[src/rtl/core_defs_pkg.sv]
// Shared fetch-path definitions: default widths, reset/step constants and the queue entry type.
package core_defs_pkg;

  localparam int unsigned DefAddrW   = 32;
  localparam int unsigned DefInstW   = 32;
  localparam logic [31:0] DefResetPc = 32'h0000_0000;
  localparam int unsigned PcStep     = 4;
  localparam logic [31:0] NopInst    = 32'h0000_0000;

  typedef struct packed {
    logic [DefAddrW-1:0] pc;
    logic [DefInstW-1:0] inst;
  } fetch_entry_t;

endpackage

[src/rtl/ifq_fifo.sv]
// Circular buffer of DEPTH entries; occupancy derives from pointers that carry an extra wrap bit.
module ifq_fifo #(
  parameter int unsigned DEPTH = 4,
  parameter int unsigned WIDTH = 64,
  localparam int unsigned PtrW = $clog2(DEPTH)
) (
  input  logic             clk_i,
  input  logic             rst_ni,
  input  logic             push_i,
  input  logic [WIDTH-1:0] data_i,
  input  logic             pop_i,
  input  logic             flush_i,
  output logic [PtrW:0]    count_o,
  output logic             empty_o,
  output logic [WIDTH-1:0] head_o
);

  logic [WIDTH-1:0] mem_q [DEPTH];
  logic [PtrW:0]    wr_q, wr_d;
  logic [PtrW:0]    rd_q, rd_d;

  always_comb begin
    wr_d = wr_q;
    rd_d = rd_q;
    if (flush_i) begin
      wr_d = '0;
      rd_d = '0;
    end else begin
      if (push_i) wr_d = wr_q + 1'b1;
      if (pop_i)  rd_d = rd_q + 1'b1;
    end
  end

  always_ff @(posedge clk_i or negedge rst_ni) begin
    if (!rst_ni) begin
      wr_q <= '0;
      rd_q <= '0;
    end else begin
      wr_q <= wr_d;
      rd_q <= rd_d;
    end
  end

  always_ff @(posedge clk_i) begin
    if (push_i && !flush_i) mem_q[wr_q[PtrW-1:0]] <= data_i;
  end

  assign count_o = wr_q - rd_q;
  assign empty_o = (wr_q == rd_q);
  assign head_o  = mem_q[rd_q[PtrW-1:0]];

endmodule

[src/rtl/ifetch_queue.sv]
// Sequential instruction fetch with a prefetch queue toward decode; redirect flushes everything.
module ifetch_queue import core_defs_pkg::*; #(
  parameter int unsigned        ADDR_W   = DefAddrW,
  parameter int unsigned        INST_W   = DefInstW,
  parameter int unsigned        DEPTH    = 4,
  parameter logic [ADDR_W-1:0]  RESET_PC = DefResetPc[ADDR_W-1:0],
  parameter int unsigned        PC_STEP  = PcStep,
  localparam int unsigned       CntW     = $clog2(DEPTH) + 1
) (
  input  logic              clk,
  input  logic              rst,
  output logic              o_rom_ce,
  output logic [ADDR_W-1:0] o_pc,
  input  logic [INST_W-1:0] i_inst,
  input  logic              i_stall,
  input  logic              i_redirect,
  input  logic [ADDR_W-1:0] i_redirect_pc,
  output logic              o_valid,
  output logic [ADDR_W-1:0] o_id_pc,
  output logic [INST_W-1:0] o_id_inst,
  output logic [CntW-1:0]   o_count
);

  logic [ADDR_W-1:0]        fetch_pc_q, fetch_pc_d;
  logic [ADDR_W-1:0]        inflight_pc_q, inflight_pc_d;
  logic                     inflight_q, inflight_d;
  logic [CntW-1:0]          count;
  logic                     empty;
  logic [ADDR_W+INST_W-1:0] head;
  logic                     push, pop, issue;
  logic [CntW:0]            occ;

  always_comb begin
    pop  = ~empty & ~i_stall & ~i_redirect;
    push = inflight_q & ~i_redirect;
    // Reserve a slot for the outstanding response so the queue can never overflow.
    occ   = {1'b0, count} + (CntW+1)'(inflight_q) - (CntW+1)'(pop);
    issue = ~i_redirect & (occ < (CntW+1)'(DEPTH));

    fetch_pc_d    = fetch_pc_q;
    inflight_d    = issue;
    inflight_pc_d = inflight_pc_q;
    if (i_redirect) begin
      fetch_pc_d = i_redirect_pc;
    end else if (issue) begin
      fetch_pc_d    = fetch_pc_q + ADDR_W'(PC_STEP);
      inflight_pc_d = fetch_pc_q;
    end
  end

  always_ff @(posedge clk or negedge rst) begin
    if (!rst) begin
      fetch_pc_q    <= RESET_PC;
      inflight_q    <= 1'b0;
      inflight_pc_q <= '0;
    end else begin
      fetch_pc_q    <= fetch_pc_d;
      inflight_q    <= inflight_d;
      inflight_pc_q <= inflight_pc_d;
    end
  end

  ifq_fifo #(
    .DEPTH(DEPTH),
    .WIDTH(ADDR_W + INST_W)
  ) u_fifo (
    .clk_i  (clk),
    .rst_ni (rst),
    .push_i (push),
    .data_i ({inflight_pc_q, i_inst}),
    .pop_i  (pop),
    .flush_i(i_redirect),
    .count_o(count),
    .empty_o(empty),
    .head_o (head)
  );

  // Gate with reset so no request is visible while reset is held.
  assign o_rom_ce  = issue & rst;
  assign o_pc      = fetch_pc_q;
  assign o_valid   = ~empty;
  assign o_id_pc   = empty ? '0 : head[ADDR_W+INST_W-1:INST_W];
  assign o_id_inst = empty ? INST_W'(NopInst) : head[INST_W-1:0];
  assign o_count   = count;

endmodule

[config.mk]
export PLATFORM = asap7
export DESIGN_NAME = ifetch_queue
export DESIGN_NICKNAME = d
export VERILOG_FILES = /design/src/rtl/core_defs_pkg.sv /design/src/rtl/ifq_fifo.sv /design/src/rtl/ifetch_queue.sv
export SDC_FILE = /design/constraint.sdc
export NUM_CORES = 1
export LEC_CHECK = 0
export ABC_AREA = 1
export BUFFER_PORTS_ARGS = -buffer_cell BUFx3_ASAP7_75t_R
export CAP_MARGIN = 0
export CORE_ASPECT_RATIO = 0.8
export CORE_UTILIZATION = 47
export CORNER = WC
export CTS_CLUSTER_DIAMETER = 10
export CTS_CLUSTER_SIZE = 25
export DETAILED_ROUTE_END_ITERATION = 8
export HOLD_SLACK_MARGIN = 15.0
export PLACE_DENSITY_LB_ADDON = 0.3
export SLEW_MARGIN = 20
export SYNTH_ARGS = -nofsm -noshare
export SYNTH_HDL_FRONTEND = slang
export SYNTH_SLANG_ARGS = --single-unit
[constraint.sdc]
# times in ps, capacitances in fF
create_clock -name clk -period 690 [get_ports clk]
set_input_delay 138 -clock clk [delete_from_list [all_inputs] [get_ports clk]]
set_output_delay 138 -clock clk [all_outputs]
set_load 1 [all_outputs]
==> flow_summary.yaml, run 1 <==
clock_network:
  cts_root_buffer: "BUFx8"
  cts_hold_buf: 0
  clkSinkCount: 327
  worst_skew_pair.late_latency_ps: 123
  cts_inserted_buffers: 17
  tritoncts: "built"
  ctsHtreeMaxLevel: 1
  clk_path_buf_depth: 3
  cts.clk_slew.worst_paths_ps: 25
timing:
  worst_slew_pin_slew_ps: 224.0
  timing.final.max_slew_violations: 0
  hold-worst-slack_ps: 24.52
  setup_slack_after_layout_ps: 5.250
  final.period_utilization: 0.9924
  final.setup_skew_ps: 12.12
  grt_setup_unrepaired: "true"
  min_period_ps: 684.7
  final-hold-violation-count: 0
  setup_violations: 0
  timing.max_slew.rel_slack: 0.3000
  timing.setup.tns_ps: 0
  fmax_ghz: 1.460
setup_path:
  cell_with_the_biggest_individual_delay_on_the_critical_path: "DFFASRHQNx1"
  worstRegToRegCells: 13
  timing.critical_path.slowest_cell_delay_ps: 97
  critical_path.startpoint_type: "flip-flop"
  crit_top_cell: "BUFx3"
  startpoint: "u_fifo.rd_q[0]$_DFFE_PN0P_"
  r2r_setup_slack_ps: 83
  reg2reg_from: "u_fifo.rd_q[0]$_DFFE_PN0P_"
  data_arrival_at_the_endpoint_of_the_critical_path_ps: 547
  required_ps: 552
  path_cells: "BUFx3 > BUFx3 > XNOR2x1 > BUFx2 > AND4x2 > OAI21x1 > INVx1 > AND3x1 > BUFx3"
  path_max_fanout: 3
  r2r_end: "o_pc[6]$_DFFE_PN0P_"
  setup.worst_path.end_class: "output port"
  crit_type: "reg2out"
logic_synthesis:
  ys_warn_count: 1
  yosys-top-cells-area: "DFFHQNx1 33%, AO21x1 20%, DFFASRHQNx1 12%, NOR2x1 11%, AOI21x1 4.8%"
  async_reset_ff_frac: 0.2171
  yosysTopAreaCellShare: 0.3312
  synth-simple-area-share: 0.1917
  yosysSeqAreaShare: 0.4506
  synth_comb_area_leader: "compound AO/OA/AOI/OAI gates"
  post_syn_instances: 1698
  post_synth.cell_area_avg_um2: 0.1327
  synthMostInstantiatedCell: "AO21x1"
  netlist-cell-type-count: 33
  synth_ff_type: "DFFHQNx1"
  synth-xor-area-share: 0.01650
  area_of_the_mapped_netlist_um2: 225.4
  synth_compound_area_frac: 0.2799
  ys_seq_elements: 327
  synthAdderAreaFrac: 0.0009057
  synthDominantAreaCellType: "DFFHQNx1"
  most_frequent_cells_after_synthesis: "521 x AO21x1, 296 x NOR2x1, 256 x DFFHQNx1, 113 x BUFx2, 93 x AOI21x1"
drt:
  routed_wl_um: 4516
  drt_iter0_drc: 363
  drt.antenna.violating_nets: 0
  first_pass_iters: 4
  remaining_drc_errors: 0
  vias: 15055
  routed_wire_length_per_instance_um: 2.213
  drt-vias-per-instance: 7.376
cells_and_area:
  fraction_of_layout_cells_with_a_size_suffix_above_1: 0.1966
  insertedDiodeCount: 0
  number_of_nets_in_the_layout: 1957
  finalInstanceArea_um2: 250.6
  synthToLayoutAreaGrowth_pct: 11.17
floorplanning:
  placement_rows: 72
  initial_utilization: 0.4750
  design.die.area_um2: 571.6
  die_y_um: 21.59
  ios: 169
  dieWidth_um: 26.48
  design.core.area_um2: 474.5
place:
  port_buffers: 168
  place_congestion: 0.5666
  hpwlAfterDp_um: 3036
  placement.setup.worst_slack_ps: 96.37
  placedInstanceArea_um2: 241.5
grt:
  grt_start_max_net_pins: 103
  globalRoute.totalOverflow: 0
  grt_usage: 0.09517
  first_global_vias: 14199
  grt_pass1_wl_um: 7194
run_status:
  status: "completed"
flow_run:
  max_cap_viol_count: 0
power_and_ir_drop:
  finalPower_mw: 2.295
  vdd.ir_drop.worst_mv: 2.746
  power.static_leakage_nw: 2855
  power.density_cell_area_nw_per_um2: 9161
min_path:
  tightest_hold_check_type: "in2async"
[through the flow]
stage            util  cells
2_1_floorplan       -   1768
3_3_place_gp   0.5090   1990
3_5_place_dp   0.5090   1990
4_1_cts        0.5240   2029
5_1_grt        0.5281   2041
6_report       0.5281   2041
[cells by family (layout without fill, tap and decap cells)]
logic type / Yosys count / after routing
adder cells (fa/ha/maj): 1 / 1
XOR/XNOR: 23 / 23
flip-flops: 327 / 327
buffers and inverters: 208 / 337
AND/OR/NAND/NOR: 466 / 466
AO/OA/AOI/OAI: 672 / 672
other: 1 / 71
[layout by cell type (no fill, tap or decap), types with 3 or more instances in the layout]
cell         netlist  layout
OA21x2             9       9
BUFx8              0       3
DFFHQNx1         256     256
OAI21x1           48      48
NOR2x1           296     296
AND4x1             3       3
BUFx6f             4      11
INVx2             20      20
AND3x1             5       5
INVx1             61      58
DFFASRHQNx1       71      71
NAND3x1           10      10
AOI21x1           93      93
AO21x1           521     521
BUFx5              0       9
XOR2x2            19      19
BUFx16f            0      16
BUFx10             0       3
NAND2x2           20      21
BUFx2            113      30
TIEHIx1            1      71
AND2x2            39      39
INVx3              1       5
BUFx3              8     178
NAND2x1           85      84
NOR3x1             3       3
[area by class of cell]
class	count	area, um^2
fill	2419	223.9
clock buffer	24	5.657
multi-input combinational	1162	110.3
timing repair buffer	227	21.13
inverter	82	4.053
sequential	327	101.6
tie	71	3.106
tap	144	4.199
clock inverter	4	0.5686
[worst max path at each step]
stage	end	cells past startpoint
after floorplan	o_pc[25]$_DFFE_PN0P_	14
after global placement	o_pc[26]$_DFFE_PN0P_	10
after detailed placement	o_pc[26]$_DFFE_PN0P_	10
after CTS	o_rom_ce	9
after global routing	o_rom_ce	10
final	o_rom_ce	9
[layer usage]
| layer | vias up | share of wire | wire, um | global-route usage |
|---|---|---|---|---|
| M3 | 735 | 0.47 | 2136 | 0.1906 |
| M5 | 0 | 0.028 | 125 | 0.01614 |
| M4 | 148 | 0.081 | 366 | 0.01805 |
| M2 | 8277 | 0.42 | 1887 | 0.2385 |
| M6 | 0 | 0 | 0 | 0 |
| M1 | 5895 | - | - | - |
| M7 | - | 0 | 0 | 0 |
[registers in the layout, summed over array words and instances, names as in the netlist]
| signal | cells |
|---|---|
| u_fifo.mem_q | 256 |
| inflight_pc_q | 32 |
| o_pc | 32 |
| u_fifo.rd_q | 3 |
| u_fifo.wr_q | 3 |
| inflight_q | 1 |
[what timing repair did]
action | 4_1_cts | 5_1_grt
setup buffers | 11 | 6
gates resized for setup | 3 | 2
setup endpoints to repair | 50 | 45
pin swaps | 5 | 2
[power breakdown]
| part | switching, mW | internal (mW) |
|---|---|---|
| combinational | 0.543 | 0.536 |
| clock | 0.145 | 0.134 |
| sequential | 0.148 | 0.786 |
| total | 0.836 | 1.46 |
[critical path, delay by kind of cell, from the launching register on]
kind | cells | cell delay [ps]
buf+inv | 5 | 174
simple gates | 2 | 100
compound gates | 1 | 17
xor+xnor | 1 | 36
flops | 1 | 97
Note: power is estimated with default switching activity, not from simulation.
==> run 2: changes to the inputs <==
CORE_UTILIZATION = 45   (was 47)
==> run 2 against run 1 <==
- global-route usage is 0.26 points lower
- sequential power about the same
- total power is 0.18% higher
- clock power about the same
- die area rose by 4.1%
- setup slack worse by 4.9 ps
- hold slack gained 5.0 ps
- largest power group unchanged
==> flow_summary.yaml, run 2 (synthesized netlist as in run 1, its figures left out) <==
timing:
  final.period_utilization: 0.9995
  hold-worst-slack_ps: 29.57
  timing.final.max_slew_violations: 0
  timing.max_slew.rel_slack: 0.2032
  min_period_ps: 689.7
  final.setup_skew_ps: 11.36
  grt_setup_unrepaired: "true"
  worst_slew_pin_slew_ps: 255.0
  setup_slack_after_layout_ps: 0.3251
  final-hold-violation-count: 0
  setup_violations: 0
  fmax_ghz: 1.450
setup_path:
  worst_path_dominant_cell_family: "flip-flops"
  setup.worst_path.end_class: "output port"
  required_ps: 552
  reg2reg_from: "u_fifo.rd_q[0]$_DFFE_PN0P_"
  worstRegToRegCells: 12
  critical_path.startpoint_type: "flip-flop"
  r2r_end: "o_pc[30]$_DFFE_PN0P_"
  r2r_setup_slack_ps: 64
  timing.critical_path.slowest_cell_delay_ps: 117
  worst-path-buf-inv: 3
  crit_type: "reg2out"
  path_max_fanout: 3
  data_arrival_at_the_endpoint_of_the_critical_path_ps: 552
  path_cells: "INVx4 > NAND2x2 > FAx1 > NOR2x1 > INVx1 > AOI21x1 > OAI21x1 > AND3x1 > BUFx3"
  cell_with_the_biggest_individual_delay_on_the_critical_path: "DFFASRHQNx1"
power_and_ir_drop:
  power.static_leakage_nw: 2826
  power.density_cell_area_nw_per_um2: 9217
  vdd.ir_drop.worst_mv: 2.616
place:
  port_buffers: 168
  placement.setup.worst_slack_ps: 78.58
  placed_cells_incl_taps: 1993
  hpwlAfterDp_um: 3052
  place_congestion: 0.5618
  placedInstanceArea_um2: 241.8
clock_network:
  clkSinkCount: 327
  cts_root_buffer: "BUFx8"
  cts.clk_slew.worst_paths_ps: 26
  tritoncts: "built"
  clk_path_buf_depth: 3
  worst_skew_pair.late_latency_ps: 123
  ctsHtreeMaxLevel: 1
  cts_inserted_buffers: 17
grt:
  grt_start_max_net_pins: 93
  globalRoute.totalOverflow: 0
  grt_pass1_wl_um: 7255
  grt-busiest-layer: "M2"
  grt_usage: 0.09259
  grt_util_m2: 0.2221
  grt_use_m3: 0.1852
  first_global_vias: 13941
  grt_use_m4: 0.02174
floorplanning:
  ios: 169
  design.core.area_um2: 491.7
  initial_utilization: 0.4583
  design.die.area_um2: 594.9
  die_y_um: 22.02
  placement_rows: 73
  dieWidth_um: 27.02
min_path:
  tightest_hold_check_type: "in2async"
drt:
  remaining_drc_errors: 0
  routed_wire_length_per_instance_um: 2.278
  routed_wl_um: 4627
  vias: 14985
  first_pass_iters: 4
  drt_iter0_drc: 344
  drt-vias-per-instance: 7.378
  drt.antenna.violating_nets: 0
cells_and_area:
  insertedDiodeCount: 0
  final_cells: 2031
  synthToLayoutAreaGrowth_pct: 10.69
  fraction_of_layout_cells_with_a_size_suffix_above_1: 0.1915
  finalInstanceArea_um2: 249.5
  number_of_nets_in_the_layout: 1948
  largest_register_ff_count: 256
  leading_cell_type_in_the_layout_fill_and_taps_excluded: "AO21x1"
  layout_common_cells: "521 x AO21x1, 296 x NOR2x1, 256 x DFFHQNx1, 177 x BUFx3, 93 x AOI21x1"
run_status:
  status: "completed"
flow_run:
  max_cap_viol_count: 0
run 2: cell types whose count changed in the layout (fill, tap and decap cells not counted), moves of 2 or more:
cell    change
BUFx2       -6
INVx3       -3
BUFx5       -4
BUFx6f      +2
BUFx10      -2
run 2: repair_timing:
item,4_1_cts,5_1_grt
pin swaps,5,6
endpoints found under the setup margin,52,64
setup buffers,8,3
resized for setup,3,7
hold buffers,0,0
run 2: cell type report:
class	instances	area, um^2
tap	146	4.257
multi-input combinational	1162	110.3
fill	2455	242.2
clock buffer	22	5.511
timing repair buffer	218	20.18
sequential	327	101.6
clock inverter	3	0.4957
tie	71	3.106
inverter	82	4.082
run 2: worst max-delay path by stage:
| stage | depth (start not counted) | slack (ps) | start | endpoint |
|---|---|---|---|---|
| floorplan | 14 | 43 | u_fifo.rd_q[0]$_DFFE_PN0P_ | o_pc[25]$_DFFE_PN0P_ |
| global placement | 10 | 87 | u_fifo.wr_q[1]$_DFFE_PN0P_ | o_pc[30]$_DFFE_PN0P_ |
| detailed placement | 10 | 79 | u_fifo.wr_q[1]$_DFFE_PN0P_ | o_pc[30]$_DFFE_PN0P_ |
| CTS | 6 | 3 | u_fifo.rd_q[0]$_DFFE_PN0P_ | o_id_inst[26] |
| global route | 9 | -28 | u_fifo.rd_q[0]$_DFFE_PN0P_ | o_rom_ce |
| finish | 9 | 0.3 | u_fifo.rd_q[0]$_DFFE_PN0P_ | o_rom_ce |
run 2: power breakdown:
group	switching [mW]	leakage, nW	total (mW)	internal [mW]
Sequential	0.150	970	0.937	0.786
Combinational	0.552	1730	1.09	0.533
Clock	0.144	123	0.276	0.132
Total	0.845	2830	2.30	1.45
run 2: per-layer routing:
layer / share of wire / up-vias / routed length [um]
M1: - / 5876 / -
M2: 0.40 / 8217 / 1840
M3: 0.47 / 731 / 2196
M4: 0.086 / 161 / 398
M5: 0.041 / 0 / 191
M6: 0 / 0 / 0
M7: 0 / - / 0
run 2: metrics by stage:
step                      utilization  TNS (ps)  power [mW]
after CTS                      0.5052         0       2.309
final                          0.5074         0       2.300
after global placement         0.4917         0       2.023
after floorplan                     -         0       1.776
after global routing           0.5074    -296.0       2.394
after detailed placement       0.4917         0       2.034
